<file path="src/rtl/fp_mul_arb_pkg.sv">
// fp_mul_arb_pkg: shared flag indices and helpers for the multiplier arbiter
package fp_mul_arb_pkg;

    localparam int FLAG_UNDERFLOW = 0;
    localparam int FLAG_OVERFLOW  = 1;
    localparam int FLAG_INVALID   = 2;

    function automatic int fp_width(input int exponent_width, input int mantissa_width);
        return exponent_width + mantissa_width + 1;
    endfunction

    function automatic int rr_next(input int idx, input int num_req);
        return (idx + 1) % num_req;
    endfunction

endpackage

</file>
<file path="src/rtl/floating_point_multiplier.sv">
// floating_point_multiplier: combinational IEEE-style multiply; subnormals flush to zero,
// NaN results are the canonical negative quiet NaN.
module floating_point_multiplier #(
    parameter int EXPONENT_WIDTH   = 8,
    parameter int MANTISSA_WIDTH   = 23,
    parameter int ROUND_TO_NEAREST = 1
) (
    input  logic [EXPONENT_WIDTH+MANTISSA_WIDTH:0] a,
    input  logic [EXPONENT_WIDTH+MANTISSA_WIDTH:0] b,
    output logic [EXPONENT_WIDTH+MANTISSA_WIDTH:0] out,
    output logic                                   invalid,
    output logic                                   overflow,
    output logic                                   underflow
);

    localparam int EW = EXPONENT_WIDTH;
    localparam int MW = MANTISSA_WIDTH;
    localparam logic [EW+1:0] BIAS    = (EW+2)'((1 << (EW - 1)) - 1);
    localparam logic [EW+1:0] EXP_MAX = (EW+2)'((1 << EW) - 1);

    logic          sign;
    logic [EW-1:0] ea, eb;
    logic [MW-1:0] ma, mb, mant;
    logic          a_zero, b_zero, a_inf, b_inf, a_nan, b_nan, a_snan, b_snan;
    logic [2*MW+1:0] prod, prod_n;
    logic          norm, guard, sticky, round_up;
    logic [MW:0]   mant_r;
    logic [EW+1:0] e_fin;

    assign sign     = a[EW+MW] ^ b[EW+MW];
    assign {ea, ma} = a[EW+MW-1:0];
    assign {eb, mb} = b[EW+MW-1:0];
    assign a_zero   = ea == '0;
    assign b_zero   = eb == '0;
    assign a_inf    = &ea && ma == '0;
    assign b_inf    = &eb && mb == '0;
    assign a_nan    = &ea && |ma;
    assign b_nan    = &eb && |mb;
    assign a_snan   = a_nan && !ma[MW-1];
    assign b_snan   = b_nan && !mb[MW-1];

    assign prod     = {{(MW+1){1'b0}}, 1'b1, ma} * {{(MW+1){1'b0}}, 1'b1, mb};
    assign norm     = prod[2*MW+1];
    assign prod_n   = norm ? prod : prod << 1;
    assign mant     = prod_n[2*MW:MW+1];
    assign guard    = prod_n[MW];
    assign sticky   = |prod_n[MW-1:0];
    assign round_up = ROUND_TO_NEAREST != 0 && guard && (sticky || mant[0]);
    assign mant_r   = {1'b0, mant} + (MW+1)'(round_up);
    // a rounding carry out of the mantissa bumps the exponent; negative wraps set the top bit
    assign e_fin    = {2'b00, ea} + {2'b00, eb} + (EW+2)'(norm) + (EW+2)'(mant_r[MW]) - BIAS;

    always_comb begin
        invalid   = 1'b0;
        overflow  = 1'b0;
        underflow = 1'b0;
        if (a_nan || b_nan || (a_zero && b_inf) || (a_inf && b_zero)) begin
            out     = {1'b1, {EW{1'b1}}, 1'b1, {(MW-1){1'b0}}};
            invalid = a_snan || b_snan || (!a_nan && !b_nan);
        end else if (a_inf || b_inf) begin
            out = {sign, {EW{1'b1}}, {MW{1'b0}}};
        end else if (a_zero || b_zero) begin
            out = {sign, {(EW+MW){1'b0}}};
        end else if (e_fin[EW+1] || e_fin == '0) begin
            out       = {sign, {(EW+MW){1'b0}}};
            underflow = 1'b1;
        end else if (e_fin >= EXP_MAX) begin
            out      = ROUND_TO_NEAREST != 0 ? {sign, {EW{1'b1}}, {MW{1'b0}}}
                                             : {sign, {(EW-1){1'b1}}, 1'b0, {MW{1'b1}}};
            overflow = 1'b1;
        end else begin
            out = {sign, e_fin[EW-1:0], mant_r[MW-1:0]};
        end
    end

endmodule

</file>
<file path="src/rtl/rr_arbiter.sv">
// rr_arbiter: combinational round-robin pick of the first request at or above pointer
module rr_arbiter #(
    parameter int NUM_REQ  = 4,
    parameter int ID_WIDTH = $clog2(NUM_REQ)
) (
    input  logic [NUM_REQ-1:0]  req,
    input  logic                enable,
    input  logic [ID_WIDTH-1:0] pointer,
    output logic [NUM_REQ-1:0]  grant,
    output logic [ID_WIDTH-1:0] grant_idx
);

    logic                any;
    logic [ID_WIDTH-1:0] idx;

    // scan from the farthest offset down so the closest request to pointer wins
    always_comb begin
        any       = 1'b0;
        idx       = '0;
        grant_idx = '0;
        for (int k = NUM_REQ - 1; k >= 0; k--) begin
            idx = ID_WIDTH'((int'(pointer) + k) % NUM_REQ);
            if (req[idx]) begin
                any       = 1'b1;
                grant_idx = idx;
            end
        end
        grant = (enable && any) ? (NUM_REQ'(1) << grant_idx) : '0;
    end

endmodule

</file>
<file path="src/rtl/fp_mul_arbiter.sv">
// fp_mul_arbiter: round-robin sharing of one FP multiplier among NUM_REQ requesters
// through a 2-stage operand/result pipeline with sticky exception flags.
module fp_mul_arbiter
    import fp_mul_arb_pkg::*;
#(
    parameter int NUM_REQ          = 4,
    parameter int EXPONENT_WIDTH   = 8,
    parameter int MANTISSA_WIDTH   = 23,
    parameter int ROUND_TO_NEAREST = 1,
    parameter int ID_WIDTH         = $clog2(NUM_REQ),
    localparam int FW              = fp_width(EXPONENT_WIDTH, MANTISSA_WIDTH)
) (
    input  logic                  clk,
    input  logic                  rst_n,
    input  logic [NUM_REQ-1:0]    req_valid,
    output logic [NUM_REQ-1:0]    req_ready,
    input  logic [NUM_REQ*FW-1:0] req_a,
    input  logic [NUM_REQ*FW-1:0] req_b,
    output logic                  resp_valid,
    input  logic                  resp_ready,
    output logic [ID_WIDTH-1:0]   resp_id,
    output logic [FW-1:0]         resp_out,
    output logic [2:0]            resp_flags,
    output logic [2:0]            sticky_flags,
    input  logic                  clear_sticky
);

    logic                s1_valid;
    logic [FW-1:0]       s1_a, s1_b;
    logic [ID_WIDTH-1:0] s1_id, ptr, grant_idx;
    logic [NUM_REQ-1:0]  grant;
    logic                s2_free, s1_free, accept, advance;
    logic [FW-1:0]       mul_out;
    logic                mul_inv, mul_ovf, mul_unf;
    logic [2:0]          mul_flags;
    logic [FW-1:0]       a_arr [NUM_REQ];
    logic [FW-1:0]       b_arr [NUM_REQ];

    for (genvar i = 0; i < NUM_REQ; i++) begin : g_slice
        assign a_arr[i] = req_a[i*FW +: FW];
        assign b_arr[i] = req_b[i*FW +: FW];
    end

    assign s2_free   = !resp_valid || resp_ready;
    assign s1_free   = !s1_valid || s2_free;
    assign advance   = s1_valid && s2_free;
    assign accept    = |(req_valid & grant);
    assign req_ready = grant;

    // ready is held low while reset is asserted so no requester sees a phantom grant
    rr_arbiter #(.NUM_REQ(NUM_REQ), .ID_WIDTH(ID_WIDTH)) u_arb (
        .req       (req_valid),
        .enable    (s1_free && rst_n),
        .pointer   (ptr),
        .grant     (grant),
        .grant_idx (grant_idx)
    );

    floating_point_multiplier #(
        .EXPONENT_WIDTH   (EXPONENT_WIDTH),
        .MANTISSA_WIDTH   (MANTISSA_WIDTH),
        .ROUND_TO_NEAREST (ROUND_TO_NEAREST)
    ) u_mul (
        .a         (s1_a),
        .b         (s1_b),
        .out       (mul_out),
        .invalid   (mul_inv),
        .overflow  (mul_ovf),
        .underflow (mul_unf)
    );

    always_comb begin
        mul_flags                 = '0;
        mul_flags[FLAG_INVALID]   = mul_inv;
        mul_flags[FLAG_OVERFLOW]  = mul_ovf;
        mul_flags[FLAG_UNDERFLOW] = mul_unf;
    end

    always_ff @(posedge clk or negedge rst_n) begin
        if (!rst_n) begin
            s1_valid <= 1'b0;
            s1_a     <= '0;
            s1_b     <= '0;
            s1_id    <= '0;
            ptr      <= '0;
        end else if (accept) begin
            s1_valid <= 1'b1;
            s1_a     <= a_arr[grant_idx];
            s1_b     <= b_arr[grant_idx];
            s1_id    <= grant_idx;
            ptr      <= ID_WIDTH'(rr_next(int'(grant_idx), NUM_REQ));
        end else if (advance) begin
            s1_valid <= 1'b0;
        end
    end

    always_ff @(posedge clk or negedge rst_n) begin
        if (!rst_n) begin
            resp_valid <= 1'b0;
            resp_out   <= '0;
            resp_flags <= '0;
            resp_id    <= '0;
        end else if (advance) begin
            resp_valid <= 1'b1;
            resp_out   <= mul_out;
            resp_flags <= mul_flags;
            resp_id    <= s1_id;
        end else if (resp_ready) begin
            resp_valid <= 1'b0;
        end
    end

    // a clear coinciding with a load keeps the freshly loaded flags
    always_ff @(posedge clk or negedge rst_n) begin
        if (!rst_n) sticky_flags <= '0;
        else sticky_flags <= (clear_sticky ? 3'b000 : sticky_flags) | (advance ? mul_flags : 3'b000);
    end

endmodule

</file>
<file path="config.mk">
export PLATFORM = ihp-sg13g2
export DESIGN_NAME = fp_mul_arbiter
export DESIGN_NICKNAME = d
export VERILOG_FILES = /design/src/rtl/fp_mul_arb_pkg.sv /design/src/rtl/floating_point_multiplier.sv /design/src/rtl/rr_arbiter.sv /design/src/rtl/fp_mul_arbiter.sv
export SDC_FILE = /design/constraint.sdc
export NUM_CORES = 2
export LEC_CHECK = 0
export BUFFER_PORTS_ARGS = -buffer_cell sg13g2_buf_2
export CAP_MARGIN = 20
export CORE_ASPECT_RATIO = 1.25
export CORE_UTILIZATION = 65
export CTS_CLUSTER_DIAMETER = 30
export DETAILED_ROUTE_END_ITERATION = 6
export GPL_ROUTABILITY_DRIVEN = 1
export PLACE_DENSITY = 0.83
export SETUP_SLACK_MARGIN = 0.15
export SLEW_MARGIN = 20
export SYNTH_ARGS = -nofsm -noshare
export SYNTH_HDL_FRONTEND = slang
export SYNTH_SLANG_ARGS = --single-unit
export TNS_END_PERCENT = 100
</file>
<file path="constraint.sdc">
create_clock -name clk -period 6.7 [get_ports clk]
set_input_delay 1.34 -clock clk [delete_from_list [all_inputs] [get_ports clk]]
set_output_delay 1.34 -clock clk [all_outputs]
set_load 0.01 [all_outputs]
</file>
After elaboration in Yosys (flattened, before gate mapping)
Cells that the tools add are included.
Cells by class
  add/subtract/negate cells: 9
  $mul: 1
  $lt $le $gt $ge: 6
  shift-type cells: 1
  mux-type cells: 45
  bitwise gates (word level): 4
  reductions and logical operators: 43
Operators with widths (count)
  $mux 32: 5
  $bmux 32 s2: 2
  $mux 31: 4
  $reduce_or 23->1: 3
  $mul 24x24->48: 1
  $mux 47: 1
  $logic_not 23->1: 2
  $add 23x1->24: 1
  $mux 1: 22
  $add 10x1->10: 2
  $logic_not 8->1: 2
  $reduce_and 8->1: 2
  $logic_and 1x1->1: 13
  $lt 2x3->1 const B: 4
  $logic_or 1x1->1: 11
  $ge 10x8->1 const B: 1
  $logic_not 10->1: 1
  $sub 10x7->10 const B: 1
  $add 8x8->9: 1
  $bmux 1 s2: 4
  $mux 2: 4
  $logic_not 1->1: 6
  $mux 3: 2
  $add 2x1->2 const B: 2
  other kinds (10): 12
Storage, ports and cells
  register bits: 110
  bits of input ports: 264
  output and inout bits: 45
  word-level logic and storage cells: 119

Logic depth before layout (Yosys ltp)
  depth in word-level cells: 16
  gate-level depth with buffers: 52
  mapped depth without buffers: 31

Modules after synthesis
Synthesis repeated with hierarchy kept, for this count alone.
Unflattened totals
  cell total of the unflattened synthesis: 6299
  area total of the unflattened synthesis: 73444.4 um2
By module, submodules not included
  floating_point_multiplier: instances 1, cells each 5950, area each 62777.6 um2, seq. area each 0.0 um2
  fp_mul_arbiter: instances 1, cells each 327, area each 10470.8 um2, seq. area each 5388.8 um2
  rr_arbiter: instances 1, cells each 22, area each 196.0 um2, seq. area each 0.0 um2

Worst setup path after synthesis
Ideal clock, no wire load.
  path type: reg-to-reg
  from: reg s1_b[10]
  to: reg resp_out[15]
  setup time: 0.127 ns
  arrival: 5.487 ns
  data required time: 6.573 ns
  path slack: 1.086 ns
  stages on the path, launching flop included: 47
  path buffers: 15
  period minus slack after synthesis: 5.614 ns
  cells stage by stage: dfrbpq_1 > buf_8 > buf_16 > buf_4 > nand2_1 > xor2_1 > xnor2_1 > xor2_1 > xor2_1 > a21oi_1 > nor4_1 > and4_1 > buf_4 > or3_1 > and4_1 > buf_4 > mux2_1 > nand4_1 > (+11 left out) > buf_4 > or4_1 > buf_4 > nor4_2 > nand3_1 > buf_4 > o21ai_1 > buf_4 > nor3_2 > or4_1 > nand2b_2 > buf_8 > o21ai_1 > o21ai_1 > buf_8 > buf_16 > or3_1 > o21ai_1
Between the ends
  longest elaborated chain between the ends: 14
  elaborated cells on any way between the ends: 26
  those cells by class: 4 x add/sub; 1 x mul; 1 x order compare; 6 x mux; 14 x reduce/logical
RTL lines
  start: declaration: line fp_mul_arbiter.sv:29  | logic [FW-1:0] s1_a, s1_b;
  start signal: assignment: line fp_mul_arbiter.sv:89  | s1_b <= b_arr[grant_idx];
  $mul 24x24->48: line floating_point_multiplier.sv:42  | assign prod = {{(MW+1){1'b0}}, 1'b1, ma} * {{(MW+1){1'b0}}, 1'b1, mb};
  $mux 47: line floating_point_multiplier.sv:44  | assign prod_n = norm ? prod : prod << 1;
  $reduce_or 23->1: line floating_point_multiplier.sv:47  | assign sticky = |prod_n[MW-1:0];
  $logic_or 1x1->1: line floating_point_multiplier.sv:48  | assign round_up = ROUND_TO_NEAREST != 0 && guard && (sticky || mant[0]);
  $logic_and 1x1->1: line floating_point_multiplier.sv:48
  $add 23x1->24: line floating_point_multiplier.sv:49  | assign mant_r = {1'b0, mant} + (MW+1)'(round_up);
  $add 10x1->10: line floating_point_multiplier.sv:51  | assign e_fin = {2'b00, ea} + {2'b00, eb} + (EW+2)'(norm) + (EW+2)'(mant_r[MW]) - BIAS;
  $sub 10x7->10: line floating_point_multiplier.sv:51
  $ge 10x8->1 or $logic_not 10->1 (tied branches): line floating_point_multiplier.sv:67, floating_point_multiplier.sv:64
  $mux 31 or $logic_or 1x1->1 (tied branches): line floating_point_multiplier.sv:67, floating_point_multiplier.sv:64
  $mux 31: line floating_point_multiplier.sv:64  | end else if (e_fin[EW+1] || e_fin == '0) begin
  $mux 31: line floating_point_multiplier.sv:62  | end else if (a_zero || b_zero) begin
  $mux 31: line floating_point_multiplier.sv:60  | end else if (a_inf || b_inf) begin
  $mux 32 *: line floating_point_multiplier.sv:57  | if (a_nan || b_nan || (a_zero && b_inf) || (a_inf && b_zero)) begin
  end signal: assignment: line fp_mul_arbiter.sv:105  | resp_out <= mul_out;
  end: declaration: line fp_mul_arbiter.sv:22  | output logic [FW-1:0] resp_out,
Mark *: on every way between the ends. The rest lies on a longest branch, timed or not.
A chain may end at the register's enable or synchronous reset.

Worst setup path after layout
  from: reg s1_b[7]
  to: reg resp_out[10]
Same word-level chain as after synthesis.

==> metrics.csv <==
stage,metric,value,unit
yosys,synthMuxAreaShare,0.0659,
critical_path,rr_endpoint,resp_out[10],
yosys,synth_area_per_cell,11.5,um2
finish,layout.nets,7440,
detailed_routing,vias_per_cell,6.95,
finish,area_delta_synth_final,4.40,%
sta,fin_crit,6.46,ns
detailed_routing,first_iter_violations,4792,
critical_path,arrival,6.57,ns
finish,fin_area,78400,um2
yosys,synth_cell_types,41,
clocking,clkTransAtPathRegs,0.03,ns
clocking,ctsHtreeMaxLevel,4,
detailed_routing,drcViolationCount,3,
clocking,hold_buffers,0,
detailed_routing,routedWlPerCell,26.4,um
detailed_routing,wl_metal2,90.4,mm
yosys,synth_area,75100,um2
yosys,yosys-top-cells-area,"xnor2_1 (14%), nand2_1 (8.6%), o21ai_1 (7.3%)",
floorplan,rows,100,
critical_path,cp.required,6.81,ns
yosys,yosys.area_share.xor_xnor,0.188,
clocking,cts_tree,built,
sta,drv_fanout,1,
global_route,grtUsagemetal2,0.433,
clocking,cts_buffers,17,
critical_path,crit_fanout,8,
floorplan,die_w,339,um
sta,setup_viol,0,
global_route,grt_pass1_vias,41600,
floorplan,ios,309,
critical_path,crit_path_start_kind,flip-flop,
floorplan,die_h,415,um
yosys,ys.flop_type,dfrbpq_1,
finish,drive_gt1_frac,0.105,
critical_path,worstSetupEndpointType,flip-flop,
floorplan,initial_core_util,0.655,
finish,seq_area,5440,um2
finish,multi_input_area,59400,um2
min_path,worstHoldStart,resp_out[4],
yosys,seq_area_frac_synth,0.0718,
global_route,grt_util_all_layers,0.161,
yosys,yosysWarnings,1,
clocking,clk_latency,0.25,ns
yosys,synth_top_area_share,0.138,
clocking,cts-root-buf,buf_16,
yosys,synth_compound_area_frac,0.211,
sta,period_share,0.964,
yosys,synth_comb_area_leader,simple AND/OR/NAND/NOR gates,
global_route,top_usage_layer,Metal2,
global_route,grtUsagemetal3,0.211,
placement,gp_congestion,0.597,
detailed_routing,wl,190,mm
floorplan,core_area,115000,um2
detailed_routing,num_vias,49800,
yosys,synth_largest_area_cell,xnor2_1,
detailed_routing,wl_metal4,28.5,mm
critical_path,reg2regPathDepth,50,
min_path,hp-class,reg2reg,
sta,finClkSkew,0.0324,ns
critical_path,worstSetupPathType,reg2reg,
finish,nFillCells,5961,
sta,fmax,155,MHz
placement,dp_hpwl,153,mm
finish,n_antenna_cell,0,
yosys,syn-num-nets,6811,
detailed_routing,metal3WireLength,70.2,mm
global_route,grt_max_degree,17,
sta,worst_pin_slew,0.474,ns
floorplan,dieArea,141000,um2
sta,drv_slew,0,
yosys,synth_seq_cells,110,
detailed_routing,postRouteAntennaNets,0,
yosys,synth_simple_gate_area_frac,0.322,
critical_path,slowest_stage,or4_1,
clocking,cts.path.max_buffers,2,
min_path,min_path_cells,2,
run_status,violations,"design-rule violations, max-fanout violations",
global_route,grtUsagemetal4,0.0254,
critical_path,r2r-start,s1_b[7],
placement,post_dp_cell_area,72900,um2
sta,hold_violations,0,
critical_path,critPathMaxStageDelay,0.26,ns
min_path,hold_path_end,resp_out[4],
global_route,antenna_found_initial,0,
detailed_routing,firstDrtPassIters,7,
global_route,grt_pass1_wl,277,mm
sta,whs,0.284,ns
placement,numPortBuffers,308,
critical_path,cpMostUsedCell,buf_1,
floorplan,n_tap_cell,0,
clocking,clock-sinks,110,
critical_path,rrSetupSlack,0.24,ns
global_route,grt_overflow_total,0,
job,max_cap_viol_count,0,
yosys,synthCells,6547,
run_status,status,finished with violations,
sta,relSlewSlack,0.811,
==> stage by stage <==
stage                     setup TNS [ns]  cells  utilization  setup WS [ns]
after global placement            -0.293   6677        0.636        -0.0254
final                                  0   7176        0.683          0.240
after detailed placement           -5.76   6677        0.636         -0.256
after global routing              -0.430   7176        0.683         -0.142
after CTS                              0   6732        0.645          0.199
after floorplan                        0   6547            -           1.09
==> registers in the layout, indices dropped and copies added, names as in the netlist <==
register	flops
ptr	2
sticky_flags	3
s1_id	2
resp_id	2
resp_out	32
s1_valid	1
resp_flags	3
s1_a	32
resp_valid	1
s1_b	32
==> layout by cell type (no fill, tap or decap), types with 199 or more instances in the layout <==
master | netlist | routed
a21oi_1 | 388 | 365
a22oi_1 | 225 | 225
and2_1 | 200 | 199
buf_1 | 425 | 811
buf_2 | 137 | 564
nand2_1 | 888 | 875
nand3_1 | 214 | 214
nor2_1 | 387 | 383
o21ai_1 | 607 | 607
xnor2_1 | 711 | 711
xor2_1 | 260 | 260
==> routing by layer <==
layer   share of wire  up-vias
Metal1              -    23700
Metal2           0.48    22400
Metal3           0.37     3635
Metal4           0.15       52
Metal5         0.0023        -
==> how the worst max path moves through the flow <==
stage,to,cells after the start,start
5_1_grt,resp_out[11],53,s1_b[11]
2_1_floorplan,resp_out[15],46,s1_b[10]
3_3_place_gp,resp_out[1],35,s1_a[3]
6_report,resp_out[10],50,s1_b[7]
4_1_cts,resp_out[5],39,s1_b[10]
3_5_place_dp,resp_out[19],35,s1_b[10]
==> cell type report <==
cell class / count / area share
clock buffer: 17 / 0.00984
clock inverter: 2 / 0.000139
inverter: 162 / 0.0114
multi-input combinational: 5462 / 0.758
sequential: 110 / 0.0694
timing repair buffer: 1423 / 0.151
==> cell families after synthesis <==
logic type,count (synthesis)
mux,202
xor+xnor,971
simple gates,2745
flops,110
compound gates,1544
buf+inv,975
==> what timing repair did <==
action                     in CTS  in global routing
pin swaps                      22                296
setup buffers                  36                444
setup endpoints to repair      35                 35
hold endpoints to repair        0                  0
gates resized for setup         3                250
==> Yosys cell counts, types with 114 or more instances <==
master and count:
nand2_1 888, xnor2_1 711, o21ai_1 607, buf_1 425, a21oi_1 388, nor2_1 387, xor2_1 260, a22oi_1 225
nand3_1 214, and2_1 200, a21o_1 196, nand2b_1 180, nand4_1 177, inv_1 160, mux2_1 138, buf_2 137
nor3_1 132, a221oi_1 122, or2_1 118, buf_4 114
==> critical path, delay by kind of cell (launching register included) <==
| family | cells | cell delay (ns) |
|---|---|---|
| AO/OA/AOI/OAI | 8 | 1.09 |
| XOR/XNOR | 11 | 1.85 |
| flip-flops | 1 | 0.22 |
| AND/OR/NAND/NOR | 7 | 1.20 |
| buffers and inverters | 24 | 1.98 |
Power is not shown: default switching activity piles up to over one toggle a cycle in this logic, so the estimate is an artifact.
